<file path="src/rtl/spi_arbiter_pkg.sv">
// Shared types and constants for the SPI arbiter: FSM state encoding,
// the number of SCLK half-periods per byte and the slow-rate multiplier.
package spi_arbiter_pkg;

  typedef enum logic [1:0] {
    IDLE  = 2'd0,
    SHIFT = 2'd1,
    DONE  = 2'd2
  } state_e;

  // One byte takes 8 SCLK periods, i.e. 16 half-periods.
  localparam int HALF_PERIODS = 16;

  // Slow half-period = SLOW_MULT microseconds (250 kHz SCLK).
  localparam int SLOW_MULT = 2;

endpackage

</file>
<file path="src/rtl/spi_arbiter_shifter.sv">
// SPI mode-0 byte engine: half-period divider, half-period counter and
// transmit/receive shift registers. Started by a one-cycle start_i pulse,
// it raises done_o on the cycle whose edge ends the 16th half-period.
module spi_arbiter_shifter
  import spi_arbiter_pkg::*;
#(
  parameter int CLK_TICKS_PER_USEC = 100,
  parameter int FAST_HALF          = 2
) (
  input  logic       clk,
  input  logic       reset_n,
  input  logic       start_i,
  input  logic [7:0] data_i,
  input  logic       fast_i,
  input  logic       miso_i,
  output logic       sclk_o,
  output logic       mosi_o,
  output logic       done_o,
  output logic [7:0] rx_o
);

  localparam int SLOW_HALF = SLOW_MULT * CLK_TICKS_PER_USEC;
  localparam int MAX_HALF  = (SLOW_HALF > FAST_HALF) ? SLOW_HALF : FAST_HALF;
  localparam int DW        = $clog2(MAX_HALF + 2);
  localparam int HW        = $clog2(HALF_PERIODS);

  localparam logic [DW-1:0] FAST_LOAD = DW'(FAST_HALF);
  localparam logic [DW-1:0] SLOW_LOAD = DW'(SLOW_HALF);

  logic          active_q;
  logic          fast_q;
  logic [DW-1:0] div_q;
  logic [HW-1:0] half_q;
  logic [7:0]    tx_q;
  logic [7:0]    rx_q;
  logic          sclk_q;
  logic          half_end;
  logic [DW-1:0] reload;

  assign reload   = fast_q ? FAST_LOAD : SLOW_LOAD;
  assign half_end = active_q && (div_q == DW'(1));
  assign done_o   = half_end && (half_q == HW'(HALF_PERIODS - 1));

  // MOSI idles high; while shifting it always shows the current MSB.
  assign mosi_o = active_q ? tx_q[7] : 1'b1;
  assign sclk_o = sclk_q;
  assign rx_o   = rx_q;

  // Divider, half-period counter and shift registers.
  // NOTE: sequential state uses non-blocking (<=) so every register samples
  // pre-edge values and simulation matches the synthesized flops.
  always_ff @(posedge clk or negedge reset_n) begin
    if (!reset_n) begin
      active_q <= 1'b0;
      fast_q   <= 1'b0;
      div_q    <= '0;
      half_q   <= '0;
      tx_q     <= '0;
      rx_q     <= '0;
      sclk_q   <= 1'b0;
    end else if (start_i) begin
      // One extra tick before the first half-period gives MOSI a setup cycle.
      active_q <= 1'b1;
      fast_q   <= fast_i;
      div_q    <= (fast_i ? FAST_LOAD : SLOW_LOAD) + DW'(1);
      half_q   <= '0;
      tx_q     <= data_i;
      sclk_q   <= 1'b0;
    end else if (half_end) begin
      div_q  <= reload;
      half_q <= half_q + HW'(1);
      if (!half_q[0]) begin
        // End of an odd half-period: rising SCLK, sample MISO.
        sclk_q <= 1'b1;
        rx_q   <= {rx_q[6:0], miso_i};
      end else begin
        // End of an even half-period: falling SCLK, present next bit.
        sclk_q <= 1'b0;
        tx_q   <= {tx_q[6:0], 1'b0};
      end
      if (done_o) active_q <= 1'b0;
    end else if (active_q) begin
      div_q <= div_q - DW'(1);
    end
  end

endmodule

</file>
<file path="src/rtl/spi_arbiter.sv">
// Multi-client SPI arbiter with toggle req/ack handshake and round-robin
// grant. Optional grant locking is enabled by defining SPI_ARBITER_LOCK_EN;
// without it the lock port is accepted and ignored.
module spi_arbiter
  import spi_arbiter_pkg::*;
#(
  parameter int CHANNELS           = 2,
  parameter int CLK_TICKS_PER_USEC = 100,
  parameter int FAST_HALF          = 2,
  localparam int OW                = (CHANNELS > 1) ? $clog2(CHANNELS) : 1
) (
  input  logic                  clk,
  input  logic                  reset_n,
  input  logic [CHANNELS-1:0]   req,
  output logic [CHANNELS-1:0]   ack,
  input  logic [CHANNELS*8-1:0] d,
  input  logic [CHANNELS-1:0]   speed,
  input  logic [CHANNELS-1:0]   lock,
  output logic [7:0]            q,
  output logic                  sclk,
  output logic                  mosi,
  input  logic                  miso,
  output logic [OW-1:0]         owner,
  output logic                  busy
);

  state_e              state_q, state_d;
  logic [CHANNELS-1:0] ack_q;
  logic [CHANNELS-1:0] pend;
  logic [CHANNELS-1:0] elig;
  logic [7:0]          q_q;
  logic [7:0]          tx_byte;
  logic [7:0]          rx_byte;
  logic [OW-1:0]       owner_q;
  logic [OW-1:0]       rr_q;
  logic [OW-1:0]       gidx;
  logic [OW-1:0]       rr_next;
  logic                lat_req_q;
  logic                grant;
  logic                found;
  logic                tx_fast;
  logic                sh_done;
  int                  idx;

`ifdef SPI_ARBITER_LOCK_EN
  logic holder_q;
`else
  logic unused_lock;
  assign unused_lock = ^lock;
`endif

  assign ack   = ack_q;
  assign q     = q_q;
  assign owner = owner_q;
  assign busy  = (state_q != IDLE);

  // Pending detection, round-robin search and FSM next state.
  // NOTE: every output of this block gets a default first so no path leaves
  // a value unassigned, which would otherwise infer a latch.
  always_comb begin
    pend    = req ^ ack_q;
    elig    = pend;
    gidx    = rr_q;
    found   = 1'b0;
    idx     = 0;
    grant   = 1'b0;
    state_d = state_q;
`ifdef SPI_ARBITER_LOCK_EN
    // A held grant restricts eligibility to the previous owner.
    if (holder_q && lock[owner_q]) begin
      elig          = '0;
      elig[owner_q] = pend[owner_q];
    end
`endif
    for (int k = 0; k < CHANNELS; k++) begin
      idx = int'(rr_q) + k;
      if (idx >= CHANNELS) idx = idx - CHANNELS;
      if (!found && elig[idx]) begin
        found = 1'b1;
        gidx  = OW'(idx);
      end
    end
    rr_next = (int'(gidx) == CHANNELS - 1) ? '0 : gidx + OW'(1);
    tx_byte = d[8*int'(gidx) +: 8];
    tx_fast = speed[gidx];
    case (state_q)
      IDLE: begin
        if (found) begin
          grant   = 1'b1;
          state_d = SHIFT;
        end
      end
      SHIFT:   if (sh_done) state_d = DONE;
      DONE:    state_d = IDLE;
      default: state_d = IDLE;
    endcase
  end

  // State, grant bookkeeping and the ack/q update that closes a transfer.
  always_ff @(posedge clk or negedge reset_n) begin
    if (!reset_n) begin
      state_q   <= IDLE;
      ack_q     <= '0;
      q_q       <= '0;
      owner_q   <= '0;
      rr_q      <= '0;
      lat_req_q <= 1'b0;
    end else begin
      state_q <= state_d;
      if (grant) begin
        owner_q   <= gidx;
        rr_q      <= rr_next;
        lat_req_q <= req[gidx];
      end
      if (state_q == DONE) begin
        ack_q[owner_q] <= lat_req_q;
        q_q            <= rx_byte;
      end
    end
  end

`ifdef SPI_ARBITER_LOCK_EN
  // Lock holder: armed when a transfer ends with lock[owner] high, released
  // once that client drops lock while the arbiter is idle.
  always_ff @(posedge clk or negedge reset_n) begin
    if (!reset_n) begin
      holder_q <= 1'b0;
    end else if (state_q == DONE) begin
      holder_q <= lock[owner_q];
    end else if (state_q == IDLE && !lock[owner_q]) begin
      holder_q <= 1'b0;
    end
  end
`endif

  spi_arbiter_shifter #(
    .CLK_TICKS_PER_USEC(CLK_TICKS_PER_USEC),
    .FAST_HALF         (FAST_HALF)
  ) u_shifter (
    .clk    (clk),
    .reset_n(reset_n),
    .start_i(grant),
    .data_i (tx_byte),
    .fast_i (tx_fast),
    .miso_i (miso),
    .sclk_o (sclk),
    .mosi_o (mosi),
    .done_o (sh_done),
    .rx_o   (rx_byte)
  );

endmodule

</file>
<file path="config.mk">
export PLATFORM = asap7
export DESIGN_NAME = spi_arbiter
export DESIGN_NICKNAME = d
export VERILOG_FILES = /design/src/rtl/spi_arbiter_pkg.sv /design/src/rtl/spi_arbiter_shifter.sv /design/src/rtl/spi_arbiter.sv
export SDC_FILE = /design/constraint.sdc
export NUM_CORES = 1
export LEC_CHECK = 0
export BUFFER_PORTS_ARGS = -buffer_cell BUFx4_ASAP7_75t_R
export CORE_MARGIN = 0.75
export CORE_UTILIZATION = 58
export CORNER = BC
export CTS_CLUSTER_SIZE = 30
export DETAILED_ROUTE_END_ITERATION = 16
export GPL_ROUTABILITY_DRIVEN = 0
export PLACE_DENSITY = 0.88
export RECOVER_POWER = 100
export SYNTH_ARGS = -nofsm -noshare
export SYNTH_HDL_FRONTEND = slang
export SYNTH_SLANG_ARGS = --single-unit
</file>
<file path="constraint.sdc">
# times in ps, capacitances in fF
create_clock -name clk -period 290 [get_ports clk]
set_clock_uncertainty 15 [all_clocks]
set_input_delay 0 -clock clk [delete_from_list [all_inputs] [get_ports clk]]
set_output_delay 0 -clock clk [all_outputs]
set_load 0.5 [all_outputs]
</file>
# Word level (Yosys, flattened, before mapping)
# Index checks and enable logic that the tools add are counted.
[totals]
reg_bits = 46
latchBits = 0
ramBits = 0
rom_bits = 0
out_inout_bits = 14
elab_cells = 94
mem_count = 0
[op_classes]
add_sub_neg = 7
mul = 0
div = 0
n_lt_le_gt_ge = 7
eq_ne = 6
shift = 1
n_mux = 42
bitwise = 3
reduce_logical = 15
[ops]
columns = ["operator", "n"]
rows = [
  ["less-than comparator 32 x 3 -> 1 bit (second input constant)", 2],
  ["two-way mux 32 bit", 2],
  ["two-way mux 8 bit", 8],
  ["two-way mux 1 bit", 25],
  ["variable part select 16 x 5 -> 8 bit", 1],
  ["adder 8 x 1 -> 8 bit (second input constant)", 1],
  ["== test 8 x 1 -> 1 bit (second input constant)", 1],
  ["two-way mux 4 bit", 2],
  ["nonzero test 2 bit", 4],
  ["subtractor 8 x 1 -> 8 bit (second input constant)", 1],
  ["AND reduction 2 bit", 3],
  ["adder 4 x 1 -> 4 bit (second input constant)", 1],
  ["== test 4 bit (second input constant)", 1],
  ["logical AND 1 bit", 4],
  ["less-than comparator 1 x 2 -> 1 bit (second input constant)", 2],
  ["two-way mux 2 bit", 2],
  ["!= test 2 bit (second input constant)", 2],
  ["one-hot mux 2 bit (2 select lines)", 1],
  ["AND reduction 3 bit", 1],
  ["nonzero test 3 bit", 1],
  ["subtractor 1 x 2 -> 3 bit (second input constant)", 1],
  ["subtractor 2 x 2 -> 3 bit (second input constant)", 1],
  ["adder 1 x 1 -> 2 bit (second input constant)", 1],
  ["bitwise mux 2 bit", 1],
  ["11 further kinds", 12],
]

# Longest topological paths before layout
[depth]
ltp_word = 14
depth_mapped = 7

# Hierarchy
# Synthesis repeated with hierarchy kept, for this count alone.
[unflattened]
cells_unflattened = 264
hier_area_um2 = 38.987
[modules_own_cells]
columns = ["module", "instances", "cells_per_inst", "area_per_inst_um2", "seq_area_each_um2"]
rows = [
  ["spi_arbiter_shifter", 1, 158, 23.853, 11.372],
  ["spi_arbiter", 1, 106, 15.134, 5.686],
]

# Least setup slack after synthesis
# OpenSTA, ideal clock, no wires.
[synth_path]
path_kind = "flip-flop to flip-flop"
startpoint = "register u_shifter.div_q[2]"
endpoint = "register u_shifter.div_q[7]"
setup_ps = 14.8
t_arrival_ps = 178.8
slack_ps = 81.5
path_stages_with_launch = 6
n_path_buf = 0
path_cell_list = "DFFASRHQNx1 AND4x2 AND5x1 OR2x2 OA22x2 AND3x2"
[synth_via]
elab_chain_len = 4
elab_cells_between_ends = 7
cone_classes = "add/sub: 1; eq/ne: 1; mux: 3; reduce/logical: 2"
[synth_lines]
columns = ["element", "line", "source"]
rows = [
  ["start, declared", "spi_arbiter_shifter.sv:32", "logic [DW-1:0] div_q;"],
  ["start signal, assigned", "spi_arbiter_shifter.sv:65", "div_q <= (fast_i ? FAST_LOAD : SLOW_LOAD) + DW'(1);"],
  ["start signal, assigned", "spi_arbiter_shifter.sv:70", "div_q <= reload;"],
  ["start signal, assigned", "spi_arbiter_shifter.sv:83", "div_q <= div_q - DW'(1);"],
  ["subtractor 8 x 1 -> 8 bit / == test 8 x 1 -> 1 bit (equally long branches)", "spi_arbiter_shifter.sv:83, spi_arbiter_shifter.sv:41", ""],
  ["two-way mux 8 bit / logical AND 1 bit (equally long branches)", "spi_arbiter_shifter.sv:82, spi_arbiter_shifter.sv:41", ""],
  ["two-way mux 8 bit", "spi_arbiter_shifter.sv:69", "end else if (half_end) begin"],
  ["two-way mux 8 bit", "spi_arbiter_shifter.sv:61", "end else if (start_i) begin"],
]
# Parallel ways exist; a longest one is shown, timed or not. The select of a mux whose other input is x is not followed.
# A chain may end at the register's enable or synchronous reset.

# Final worst setup path
[layout_path]
startpoint = "register u_shifter.active_q"
endpoint = "register u_shifter.tx_q[3]"
[layout_via]
elab_chain_len = 3
[layout_lines]
columns = ["element", "line", "source"]
rows = [
  ["start, declared", "spi_arbiter_shifter.sv:30", "logic active_q;"],
  ["start signal, assigned", "spi_arbiter_shifter.sv:54", "active_q <= 1'b0;"],
  ["start signal, assigned", "spi_arbiter_shifter.sv:63", "active_q <= 1'b1;"],
  ["start signal, assigned", "spi_arbiter_shifter.sv:81", "if (done_o) active_q <= 1'b0;"],
  ["logical AND 1 bit", "spi_arbiter_shifter.sv:41", "assign half_end = active_q && (div_q == DW'(1));"],
  ["nonzero test 2 bit (no source line)", "n/a", ""],
  ["AND reduction 2 bit (no source line)", "n/a", ""],
  ["end signal, assigned", "spi_arbiter_shifter.sv:67", "tx_q <= data_i;"],
  ["end signal, assigned", "spi_arbiter_shifter.sv:79", "tx_q <= {tx_q[6:0], 1'b0};"],
  ["end, declared", "spi_arbiter_shifter.sv:34", "logic [7:0] tx_q;"],
]
# Every way passes these cells.

==> flow_summary.ini <==
[critical_path]
cp_max_fo = 9
r2r-start = u_shifter.active_q$_DFFE_PN0P_
path_class = reg2reg
end_kind = flip-flop
cp_data_arrival_time_ps = 291
path_common_cell = AND4x1
r2r_slack_ps = 27
crit_chain = INVx1, AND4x1, AND4x1, NOR2x1, AO222x2, BUFx2
worst_path_max_delay_cell = DFFASRHQNx1
slowest_delay_ps = 61
cp_data_required_time_ps = 318
r2r-end = u_shifter.tx_q[3]$_DFFE_PN0P_
r2r_cells = 6
start_kind = flip-flop

[grt]
grt_overflow = 0
grt_start_max_net_pins = 46
globalRoutem2Util_pct = 22.0
grt_pass1_wl_um = 1160
grt_pass1_vias = 2576
grt_usage_pct = 10.3
grt_use_m3_pct = 22.8
top_usage_layer = M3
grt_util_m4_pct = 2.63

[pwr]
clockPowerShare_pct = 14.9
p_leak_nw = 24.7
intPower_w = 0.000484
p_sw_w = 0.000267
total_power_w = 0.000751
pwr-share-seq_pct = 44.9
switching_share_pct = 35.5
cellPowerDensity_nw_per_um2 = 16200
ir_worst_vdd_uv = 4650
p_comb_share_pct = 40.1

[logic_synthesis]
synth_cells = 239
ys_seq_area_share_pct = 48.2
syn_area_um2 = 35.4
ys_ff_latch = 45
postSynth.asyncResetShare_pct = 100
synth_cell_types = 39
postSynthAreaPerCell_um2 = 0.148
synth_ff_type = DFFASRHQNx1
yosys_warnings = 1

[route]
vias = 2675
wl_per_cell_um = 1.59
via_per_inst = 6.21
drt-initial-drc-count = 31
remaining_drc_errors = 0
wl_m3_um = 382
wl_m4_um = 53
first_pass_iters = 2
wl_m2_um = 227
ant_nets = 0
wirelength_um = 684

[floorplan]
start_util_pct = 60.2
rows = 28
ios = 39
die_height_um = 9.31
die_area_um2 = 86.7
core_region_area_um2 = 58.8
die_w_um = 9.31

[timing]
finalCriticalPeriod_ps = 263
hold_viol = 1
slew_viol_final = 0
rsz0062_at_grt = no
period_share_pct = 90.6
max-slew-margin-rel_pct = 51.6
finalSetupViolCount = 0
timing.hold.ws_ps = -0.666
max_slew.worst_pin.slew_ps = 155
fmax_mhz = 3800
finalSetupTns_ps = 0

[placed_design]
placed_cells = 368
dp_hpwl_um = 431
port_buffers = 36

[hold_path]
hp-class = in2async

[finish]
syn2layout_area_growth_pct = 30.8
n_fill_cell = 258
antenna_cells = 0
drive_above_1_share_pct = 43.7
layout.cells.non_filler = 431
multi_input_area_um2 = 15.6
final_net_count = 399
seq_area_um2 = 17.1

[clocking]
htree_levels = 2
cts-resized-gates = 0
cts_root_buffer = BUFx2
cts_inserted_buffers = 5
clkLatencyLatePin_ps = 42
cts_sinks = 45
cts_tree = done
clkSlewWorstSetupHoldPaths_ps = 32
postCtsHoldBufs = 55
clk_path_buf_depth = 2
postCtsSetupBuffers = 0

[run]
drv_cap = 0

[outcome]
outcome = finished with violations
violations = hold timing
[per-stage QoR]
stage	area [um^2]	utilization (%)	setup slack, ps	hold WS (ps)
2_1_floorplan	37.3	-	81.5	-31.9
3_3_place_gp	42.0	71.5	65.5	2.25
3_5_place_dp	42.0	71.5	63.2	1.97
4_1_cts	46.6	79.3	43.4	5.80
5_1_grt	46.3	78.7	23.5	7.15
6_report	46.3	78.7	27.2	-0.666
[power groups by stage]
stage	Combinational, W	Sequential, W	Clock (W)
floorplan	0.000233	0.000322	0
global placement	0.000252	0.000341	0
detailed placement	0.000255	0.000343	0
CTS	0.000299	0.000337	0.000114
global route	0.000314	0.000341	0.000119
finish	0.000301	0.000337	0.000112
[final cells by class]
cell class | instances | share of cell area, %
Clock buffer | 5 | 0.787
Clock inverter | 3 | 0.535
Inverter | 37 | 3.59
Multi-Input combinational cell | 148 | 33.7
Sequential cell | 45 | 36.9
Tap cell | 56 | 3.53
Tie cell | 45 | 4.25
Timing Repair Buffer | 92 | 16.8
[state kept, by name (all words and copies together) (netlist names)]
name and count:
u_shifter.tx_q 8, owner 1, u_shifter.rx_o 8, q 8, u_shifter.fast_q 1, u_shifter.half_q 4, lat_req_q 1, state_q 2
u_shifter.active_q 1, ack 2, rr_q 1, u_shifter.div_q 8
[layer usage]
layer  share of wire, %  vias up
M7                    0        -
M6                    0        0
M5                  3.1        0
M4                  7.7       34
M3                   56      167
M2                   33     1451
M1                    -     1023
[kinds of logic (layout without fill, tap and decap cells)]
group / count (synthesis) / in the layout / share of synthesized area (%)
adders and majority gates: 2 / 2 / 0.742
xor gates and xnor gates: 10 / 10 / 4.53
other: 1 / 45 / 0.124
AOI/OAI and AO/OA: 60 / 60 / 19.2
buffers and inverters: 45 / 137 / 6.67
DFF: 45 / 45 / 48.2
and+or+nand+nor: 76 / 76 / 20.5
[synth_stat cells, drive strengths merged (2+ instances only)]
library cell / instances / area [um^2]
DFFASRHQN: 45 / 17.1
INV: 37 / 1.68
AND2: 23 / 2.07
AND3: 17 / 1.50
NAND2: 16 / 1.40
OA21: 15 / 1.53
AO21: 14 / 1.27
AOI21: 10 / 1.17
NOR2: 9 / 0.846
BUF: 8 / 0.685
XNOR2: 8 / 1.28
OA211: 5 / 0.583
AND4: 4 / 0.437
AO221: 3 / 0.437
AO32: 3 / 0.350
AOI211: 3 / 0.525
OAI21: 3 / 0.350
AND5: 2 / 0.408
MAJ: 2 / 0.262
OR5: 2 / 0.233
XOR2: 2 / 0.321
[critical path, delay by kind of cell (launching register included)]
kind,cells,cell delay [ps]
compound gates,1,38
buf+inv,2,44
flops,1,61
simple gates,3,103
[cells in the final DEF, fill, tap and decap left out]
cell         Yosys  routed
OA211x2          5       5
OA22x2           1       1
TIEHIx1          1      45
XNOR2x2          8       8
DFFASRHQNx1     45      45
INVx5            0       1
INVx3            1       3
XOR2x2           2       2
AO22x1           1       1
MAJx2            2       2
INVx2            2       1
AO32x1           3       3
AO21x1          11      11
AO221x1          3       3
BUFx4            0      36
BUFx2            5      61
AOI211x1         3       3
AND2x2          22      23
INVx1           34      35
OR5x1            2       2
AO21x2           3       3
AOI22x1          1       1
AND3x2           1       1
AOI21x1         10      10
AND3x1          16      16
OA21x2          15      15
OR4x1            1       1
AO222x2          1       1
NOR2x1           8       9
OAI21x1          3       3
NAND2x1         16      16
NAND3x1          1       1
AND5x1           1       2
OR2x2            1       1
AND4x1           2       4
[how the worst max path moves through the flow]
| stage | slack (ps) | startpoint | end | depth (start not counted) |
|---|---|---|---|---|
| floorplan | 81 | u_shifter.div_q[2]$_DFFE_PN0P_ | u_shifter.div_q[7]$_DFFE_PN0P_ | 5 |
| global placement | 66 | ack[0]$_DFFE_PN0P_ | u_shifter.tx_q[7]$_DFFE_PN0P_ | 6 |
| detailed placement | 63 | ack[0]$_DFFE_PN0P_ | u_shifter.tx_q[7]$_DFFE_PN0P_ | 6 |
| CTS | 43 | ack[0]$_DFFE_PN0P_ | u_shifter.tx_q[7]$_DFFE_PN0P_ | 7 |
| global route | 24 | u_shifter.active_q$_DFFE_PN0P_ | u_shifter.tx_q[3]$_DFFE_PN0P_ | 6 |
| finish | 27 | u_shifter.active_q$_DFFE_PN0P_ | u_shifter.tx_q[3]$_DFFE_PN0P_ | 6 |
Power figures use the tool's default switching activity.
